File: src/rtl/dse_pkg.sv
`default_nettype none
// ============================================================================
// Module  : dse_pkg
// Purpose : Shared types and constants for the DSE stream endpoint: record
//           tags, controller state encoding, default reset-vector targets
//           and a saturating 32-bit adder.
// Ports   : none (package)
// Rev     : 1.0  initial release
// ============================================================================
package dse_pkg;

  // Record tags carried in the upper MAGIC_W bits of every output record.
  typedef enum logic [7:0] {
    TAG_EMULATE = 8'd1,
    TAG_DEG     = 8'd2,
    TAG_DEGDONE = 8'd3,
    TAG_FINISH  = 8'd4
  } tag_e;

  typedef enum logic [1:0] {
    ST_IDLE   = 2'd0,
    ST_ARMED  = 2'd1,
    ST_RECORD = 2'd2
  } state_e;

  localparam logic [35:0] DEFAULT_WORKLOAD_VEC = 36'h0_8000_0000;
  localparam logic [35:0] DEFAULT_DRIVER_VEC   = 36'h0_1000_0000;

  function automatic logic [31:0] sat_add32(input logic [31:0] a, input logic [31:0] b);
    logic [32:0] sum;
    sum = {1'b0, a} + {1'b0, b};
    return sum[32] ? 32'hFFFF_FFFF : sum[31:0];
  endfunction

endpackage
`default_nettype wire

File: src/rtl/dse_out_fifo.sv
`default_nettype none
// ============================================================================
// Module  : dse_out_fifo
// Purpose : First-word-fall-through record buffer. The head entry is visible
//           on out_data whenever out_valid is high; a push becomes visible
//           the cycle after it is written.
// Ports   : clock, reset      - clock and synchronous active-high reset
//           push, push_data   - write request and data (ignored when full
//                               unless a pop happens in the same cycle)
//           pop               - consume head entry (ignored when empty)
//           out_valid,out_data- head entry
//           full, level       - occupancy status
// Rev     : 1.0  initial release
// ============================================================================
module dse_out_fifo #(
  parameter int WIDTH = 264,
  parameter int DEPTH = 8
) (
  input  logic                     clock,
  input  logic                     reset,
  input  logic                     push,
  input  logic [WIDTH-1:0]         push_data,
  input  logic                     pop,
  output logic                     out_valid,
  output logic [WIDTH-1:0]         out_data,
  output logic                     full,
  output logic [$clog2(DEPTH):0]   level
);

  localparam int AW = $clog2(DEPTH);

  logic [WIDTH-1:0] mem [DEPTH];
  logic [AW-1:0]    wr_ptr;
  logic [AW-1:0]    rd_ptr;
  logic [AW:0]      count;
  logic             do_push;
  logic             do_pop;

  assign full      = (count == (AW+1)'(DEPTH));
  assign out_valid = (count != '0);
  assign out_data  = mem[rd_ptr];
  assign level     = count;

  assign do_pop  = pop && out_valid;
  // A full buffer still accepts a write when the head leaves in the same cycle.
  assign do_push = push && (!full || do_pop);

  always_ff @(posedge clock) begin
    if (do_push) begin
      mem[wr_ptr] <= push_data;
    end
  end

  always_ff @(posedge clock) begin
    if (reset) begin
      wr_ptr <= '0;
      rd_ptr <= '0;
      count  <= '0;
    end else begin
      if (do_push) wr_ptr <= wr_ptr + AW'(1);
      if (do_pop)  rd_ptr <= rd_ptr + AW'(1);
      case ({do_push, do_pop})
        2'b10:   count <= count + (AW+1)'(1);
        2'b01:   count <= count - (AW+1)'(1);
        default: ;
      endcase
    end
  end

endmodule
`default_nettype wire

File: src/rtl/dse_stream_endpoint.sv
`default_nettype none
// ============================================================================
// Module  : dse_stream_endpoint
// Purpose : Watches DSE reset-vector pulses, runs an IDLE/ARMED/RECORD
//           controller and emits tagged records (EMULATE, DEG, DEGDONE,
//           FINISH) into a FWFT output buffer. Control records are never
//           lost; DEG records are dropped and counted when they cannot issue.
// Macro   : DSE_DROP_REPORT_EN - when defined, DEGDONE carries the drop
//           count in its low 32 bits and drop_count is live; otherwise both
//           read as zero.
// Ports   : clock, reset          - clock, synchronous active-high reset
//           dse_reset_valid/vector- reset-vector pulse and target address
//           deg_out_enable        - DEG sample strobe
//           deg_valids            - per-lane valid bits (popcount counted)
//           deg_out_data          - DEG payload
//           perf_out_data         - FINISH payload
//           out_valid/ready/data  - record stream {tag, payload}
//           fifo_level            - buffer occupancy
//           recording             - high while in RECORD
//           drop_count            - saturating count of dropped DEG records
// Rev     : 1.0  initial release
// ============================================================================
module dse_stream_endpoint
  import dse_pkg::*;
#(
  parameter int          NCH          = 4,
  parameter int          DEG_W        = 256,
  parameter int          PERF_W       = 192,
  parameter int          MAGIC_W      = 8,
  parameter int          FIFO_DEPTH   = 8,
  parameter int          RECORD_THRES = 200,
  parameter logic [35:0] WORKLOAD_VEC = DEFAULT_WORKLOAD_VEC,
  parameter logic [35:0] DRIVER_VEC   = DEFAULT_DRIVER_VEC
) (
  input  logic                          clock,
  input  logic                          reset,
  input  logic                          dse_reset_valid,
  input  logic [35:0]                   dse_reset_vector,
  input  logic                          deg_out_enable,
  input  logic [NCH-1:0]                deg_valids,
  input  logic [DEG_W-1:0]              deg_out_data,
  input  logic [PERF_W-1:0]             perf_out_data,
  output logic                          out_valid,
  input  logic                          out_ready,
  output logic [DEG_W+MAGIC_W-1:0]      out_data,
  output logic [$clog2(FIFO_DEPTH):0]   fifo_level,
  output logic                          recording,
  output logic [31:0]                   drop_count
);

  localparam int REC_W = DEG_W + MAGIC_W;

  state_e            state;
  logic              last_rst;
  logic [31:0]       count;
  logic              pend_emu;
  logic              pend_done;
  logic              pend_fin;
  logic [PERF_W-1:0] perf_hold;

  logic              rise;
  logic              fall;
  logic              wl_rise;
  logic              drv_rise;
  logic              thres_hit;
  logic              rec_exit;
  logic              deg_event;
  logic              deg_push;
  logic              emu_req;
  logic              done_req;
  logic              fin_req;
  logic              any_pend;
  logic              fifo_full;
  logic              fifo_pop;
  logic              can_push;
  logic [31:0]       lane_sum;
  logic [DEG_W-1:0]  done_payload;
  logic [PERF_W-1:0] fin_perf;

  logic              push;
  tag_e              push_tag;
  logic [DEG_W-1:0]  push_payload;
  logic              take_emu;
  logic              take_done;
  logic              take_fin;

  assign rise      = dse_reset_valid && !last_rst;
  assign fall      = last_rst && !dse_reset_valid;
  assign wl_rise   = rise && (dse_reset_vector == WORKLOAD_VEC);
  assign drv_rise  = rise && (dse_reset_vector == DRIVER_VEC);
  assign thres_hit = (count >= 32'(RECORD_THRES));

  // The cycle in which the limit is already reached is the exit cycle: it
  // emits DEGDONE rather than one more DEG sample.
  assign deg_event = (state == ST_RECORD) && deg_out_enable && !thres_hit;
  assign rec_exit  = (state == ST_RECORD) && (thres_hit || drv_rise || wl_rise);

  assign emu_req   = wl_rise  || pend_emu;
  assign done_req  = rec_exit || pend_done;
  assign fin_req   = drv_rise || pend_fin;
  assign any_pend  = pend_emu || pend_done || pend_fin;

  assign fifo_pop  = out_valid && out_ready;
  assign can_push  = !fifo_full || fifo_pop;
  // DEG only issues when no control record is owed and EMULATE is not
  // claiming the slot this cycle.
  assign deg_push  = deg_event && can_push && !any_pend && !wl_rise;

  // A FINISH deferred by backpressure keeps the perf value seen at the rise.
  assign fin_perf  = drv_rise ? perf_out_data : perf_hold;

  assign recording = (state == ST_RECORD);

  always_comb begin
    lane_sum = '0;
    for (int i = 0; i < NCH; i++) begin
      lane_sum = lane_sum + {31'b0, deg_valids[i]};
    end
  end

  always_comb begin
    push         = 1'b0;
    push_tag     = TAG_EMULATE;
    push_payload = '0;
    take_emu     = 1'b0;
    take_done    = 1'b0;
    take_fin     = 1'b0;
    if (can_push) begin
      if (emu_req) begin
        push     = 1'b1;
        take_emu = 1'b1;
      end else if (deg_push) begin
        push         = 1'b1;
        push_tag     = TAG_DEG;
        push_payload = deg_out_data;
      end else if (done_req) begin
        push         = 1'b1;
        take_done    = 1'b1;
        push_tag     = TAG_DEGDONE;
        push_payload = done_payload;
      end else if (fin_req) begin
        push         = 1'b1;
        take_fin     = 1'b1;
        push_tag     = TAG_FINISH;
        push_payload = DEG_W'(fin_perf);
      end
    end
  end

  always_ff @(posedge clock) begin
    if (reset) begin
      state     <= ST_IDLE;
      last_rst  <= 1'b0;
      count     <= '0;
      pend_emu  <= 1'b0;
      pend_done <= 1'b0;
      pend_fin  <= 1'b0;
      perf_hold <= '0;
    end else begin
      last_rst  <= dse_reset_valid;
      pend_emu  <= emu_req  && !take_emu;
      pend_done <= done_req && !take_done;
      pend_fin  <= fin_req  && !take_fin;
      if (drv_rise) perf_hold <= perf_out_data;

      if (wl_rise) begin
        count <= '0;
      end else if (deg_event) begin
        count <= sat_add32(count, lane_sum);
      end

      // A workload rise restarts the phase from any state.
      if (wl_rise) begin
        state <= ST_ARMED;
      end else begin
        case (state)
          ST_ARMED:  if (fall)     state <= ST_RECORD;
          ST_RECORD: if (rec_exit) state <= ST_IDLE;
          default:   ;
        endcase
      end
    end
  end

`ifdef DSE_DROP_REPORT_EN
  logic [31:0] drops;

  always_ff @(posedge clock) begin
    if (reset) begin
      drops <= '0;
    end else if (wl_rise) begin
      drops <= '0;
    end else if (deg_event && !deg_push && (drops != 32'hFFFF_FFFF)) begin
      drops <= drops + 32'd1;
    end
  end

  assign drop_count   = drops;
  assign done_payload = DEG_W'(drops);
`else
  assign drop_count   = '0;
  assign done_payload = '0;
`endif

`ifndef SYNTHESIS
  always_ff @(posedge clock) begin
    if (!reset && deg_out_enable && (deg_valids == '0)) begin
      $display("dse_stream_endpoint error: deg_out_enable with no valid lanes at %0t", $time);
    end
  end
`endif

  dse_out_fifo #(
    .WIDTH (REC_W),
    .DEPTH (FIFO_DEPTH)
  ) u_out_fifo (
    .clock     (clock),
    .reset     (reset),
    .push      (push),
    .push_data ({MAGIC_W'(push_tag), push_payload}),
    .pop       (fifo_pop),
    .out_valid (out_valid),
    .out_data  (out_data),
    .full      (fifo_full),
    .level     (fifo_level)
  );

endmodule
`default_nettype wire

File: config.mk
export PLATFORM = asap7
export DESIGN_NAME = dse_stream_endpoint
export DESIGN_NICKNAME = d
export VERILOG_FILES = /design/src/rtl/dse_pkg.sv /design/src/rtl/dse_out_fifo.sv /design/src/rtl/dse_stream_endpoint.sv
export SDC_FILE = /design/constraint.sdc
export NUM_CORES = 2
export LEC_CHECK = 0
export BUFFER_PORTS_ARGS = -buffer_cell BUFx2_ASAP7_75t_R
export CAP_MARGIN = 20
export CORE_ASPECT_RATIO = 1.5
export CORE_UTILIZATION = 40
export CORNER = BC
export CTS_BUF_LIST = BUFx4_ASAP7_75t_R
export DETAILED_ROUTE_END_ITERATION = 6
export HOLD_SLACK_MARGIN = 2.0
export PLACE_DENSITY = 0.57
export SYNTH_ARGS = -nofsm -noshare
export SYNTH_HDL_FRONTEND = slang
export SYNTH_HIERARCHICAL = 1
export SYNTH_MINIMUM_KEEP_SIZE = 0
export SYNTH_SLANG_ARGS = --single-unit
File: constraint.sdc
# times in ps, capacitances in fF
create_clock -name clock -period 690 [get_ports clock]
set_input_delay 34.5 -clock clock [delete_from_list [all_inputs] [get_ports clock]]
set_output_delay 34.5 -clock clock [all_outputs]
set_load 3 [all_outputs]
==> out/metrics.csv <==
metric,value,unit
holdCritPathClass,in -> reg,
cts_root_buf,BUFx4,
ys_warn_count,33,
core,0.004031,mm2
vdd_drop_max,1.674,mV
antenna_cells,0,
die_w,53.91,um
slew_viol_final,135,
wl,54.15,mm
finalHoldViolCount,0,
rsz0062_at_grt,false,
worst_slew_pin_slew,397.6,ps
grt_pass1_vias,123300,
setup_viol,0,
ant_nets,0,
nets,16970,
timing.final.crit_period,615.6,ps
grt.total_usage,0.1357,
max_freq,1.624,GHz
initial_core_util,0.4010,
seq_area_frac_synth,0.4248,
synthCells,12550,
cap_violations,0,
run_status,"finished, violations left",
leakage,1.309,uW
port_buffers,762,
place_congestion,0.5853,
syn_avg_cell_area,0.1288,um2
tns,0,ps
clk_path_buf_depth,4,
synth_area,0.001617,mm2
cts.reportedPaths.clkPinSlew,14,ps
cp.required,805,ps
final_layout_size_suffix_gt1_frac,0.4418,
start_kind,register,
drt_iter0_drc,3168,
critPathArrivalTime,730,ps
fillers,18550,
grt_pass1_wl,73.62,mm
overflow,0,
ys_ff_latch,2355,
path_max_fanout,98,
die_h,79.86,um
synth_cell_type_count,38,
slew_headroom,-0.2425,
power.density,5747,mW/mm2
vias_per_cell,8.079,
via_count,141600,
clkLatencyLatePin,125,ps
clock_skew,12.15,ps
clock-sinks,2355,
drt_pre_antenna_iters,5,
end_kind,register,
violations,slew limit,
most-common-layout-cells,"BUFx2, DFFHQNx1, AO21x1",
num_rows,288,
critical_path_class,reg -> reg,
wl_per_cell,3.089,um
dpl.hpwl,27.77,mm
io_pins,795,
cts_resized,0,
timing.final.crit_share,0.8922,
cts-buffers-inserted,394,
grt_max_degree,132,
die_area,0.004305,mm2
cts.htree.levels,5,
drc,0,
fin_util,0.4851,
cts_tree,built,
syn_to_final_growth,20.96,%
layout_commonest_cell,BUFx2,
## layer usage
metal | vias to the layer above | global-route usage | wire length (um)
M1 | 51070 | - | -
M2 | 76970 | 0.3003 | 18160
M3 | 11850 | 0.2910 | 27150
M4 | 1684 | 0.03577 | 6535
M5 | 42 | 0.02994 | 2216
M6 | 18 | 0 | 42
M7 | - | 0 | 52
## final timing paths
check,startpoint,to,slack (ps),cells after the start
hold / removal,deg_valids[2],count[2],24,8
setup reg to reg,u_out_fifo/level[2],u_out_fifo/mem[7][151],74,13
hold reg to reg,count[21],count[21],36,1
setup / recovery,u_out_fifo/level[2],u_out_fifo/mem[7][151],74,13
## metrics by stage
stage / setup slack (ps) / hold slack (ps) / instance area (um2) / total power [uW] / instances
global placement: 105.8 / 35.82 / 1630 / 7193 / 13280
finish: 74.38 / 23.59 / 1955 / 11240 / 17530
global route: 50.49 / 1.311 / 1955 / 11510 / 17530
floorplan: 279.1 / 29.23 / 1620 / 6898 / 12620
detailed placement: 108.8 / 36.05 / 1630 / 7205 / 13280
CTS: 70.70 / -64.61 / 1891 / 11110 / 16650
## cell usage after synthesis, drive strengths merged
cell	count	share of area
OA21	269	0.017
AND3	1000	0.054
OA22	1	0.000090
XNOR2	3	0.00030
AND5	6	0.00054
AO32	191	0.014
OR2	192	0.010
OAI21	2	0.00014
NAND2	999	0.054
INV	828	0.022
XOR2	1	0.000099
OA31	3	0.00041
DFFHQN	2355	0.42
OR4	20	0.0013
NOR2	294	0.016
OR5	8	0.00058
FA	4	0.00051
BUF	1235	0.063
AO22	1	0.000081
OA211	797	0.058
AO31	1	0.00014
AOI21	1325	0.096
TIELO	1	0.000027
AO21	2387	0.13
NAND3	2	0.00028
AOI211	1	0.00011
NOR3	1	0.000099
AND2	342	0.019
OR3	271	0.015
AND4	8	0.00051
## critical path: stages, from the launching register on
cell and delay, ps:
DFFHQNx1 61, AND4x1 41, INVx1 13, AND2x2 23, BUFx2 20, OR2x2 20, AND2x2 17, AND5x2 42
OR3x1 28, OA21x2 32, AND3x4 48, AND2x6 59, BUFx24 57, AO21x2 35
## area by class of cell
| cell class | count | area (um2) | area share |
|---|---|---|---|
| inverters | 828 | 36.33 | 0.01858 |
| clock buffers | 539 | 55.01 | 0.02813 |
| tie cells | 72 | 3.149 | 0.001611 |
| multi-input cells | 8129 | 793.2 | 0.4057 |
| well taps | 866 | 25.25 | 0.01291 |
| repair buffers | 4689 | 352.2 | 0.1801 |
| flip-flops and latches | 2355 | 686.8 | 0.3512 |
| clock inverters | 53 | 3.383 | 0.001730 |
## flip-flops by register name, indices dropped and copies added, names as in the netlist, named ones only
name,cells
pend_done,1
perf_hold,192
u_out_fifo/level,4
last_rst,1
u_out_fifo/wr_ptr,3
u_out_fifo/rd_ptr,3
count,32
state,2
pend_fin,1
u_out_fifo/mem,2112
pend_emu,1
## power breakdown
| group | total [uW] | internal [uW] | switching (uW) |
|---|---|---|---|
| clock | 3790 | 1870 | 1920 |
| combinational | 1790 | 1120 | 665 |
| sequential | 5660 | 5450 | 211 |
| total | 11200 | 8440 | 2800 |
## timing repair
action	CTS	global route
setup buffers	0	0
hold buffers	2777	876
endpoints found under the hold margin	2274	786
## kinds of logic after synthesis
| logic type | synth area share |
|---|---|
| buffers and inverters | 0.08526 |
| flip-flops | 0.4248 |
| AO/OA/AOI/OAI | 0.3181 |
| other | 0.00002706 |
| adder cells (fa/ha/maj) | 0.0005051 |
| XOR/XNOR | 0.0003968 |
| AND/OR/NAND/NOR | 0.1709 |
Note: power is estimated with default switching activity, not from simulation.
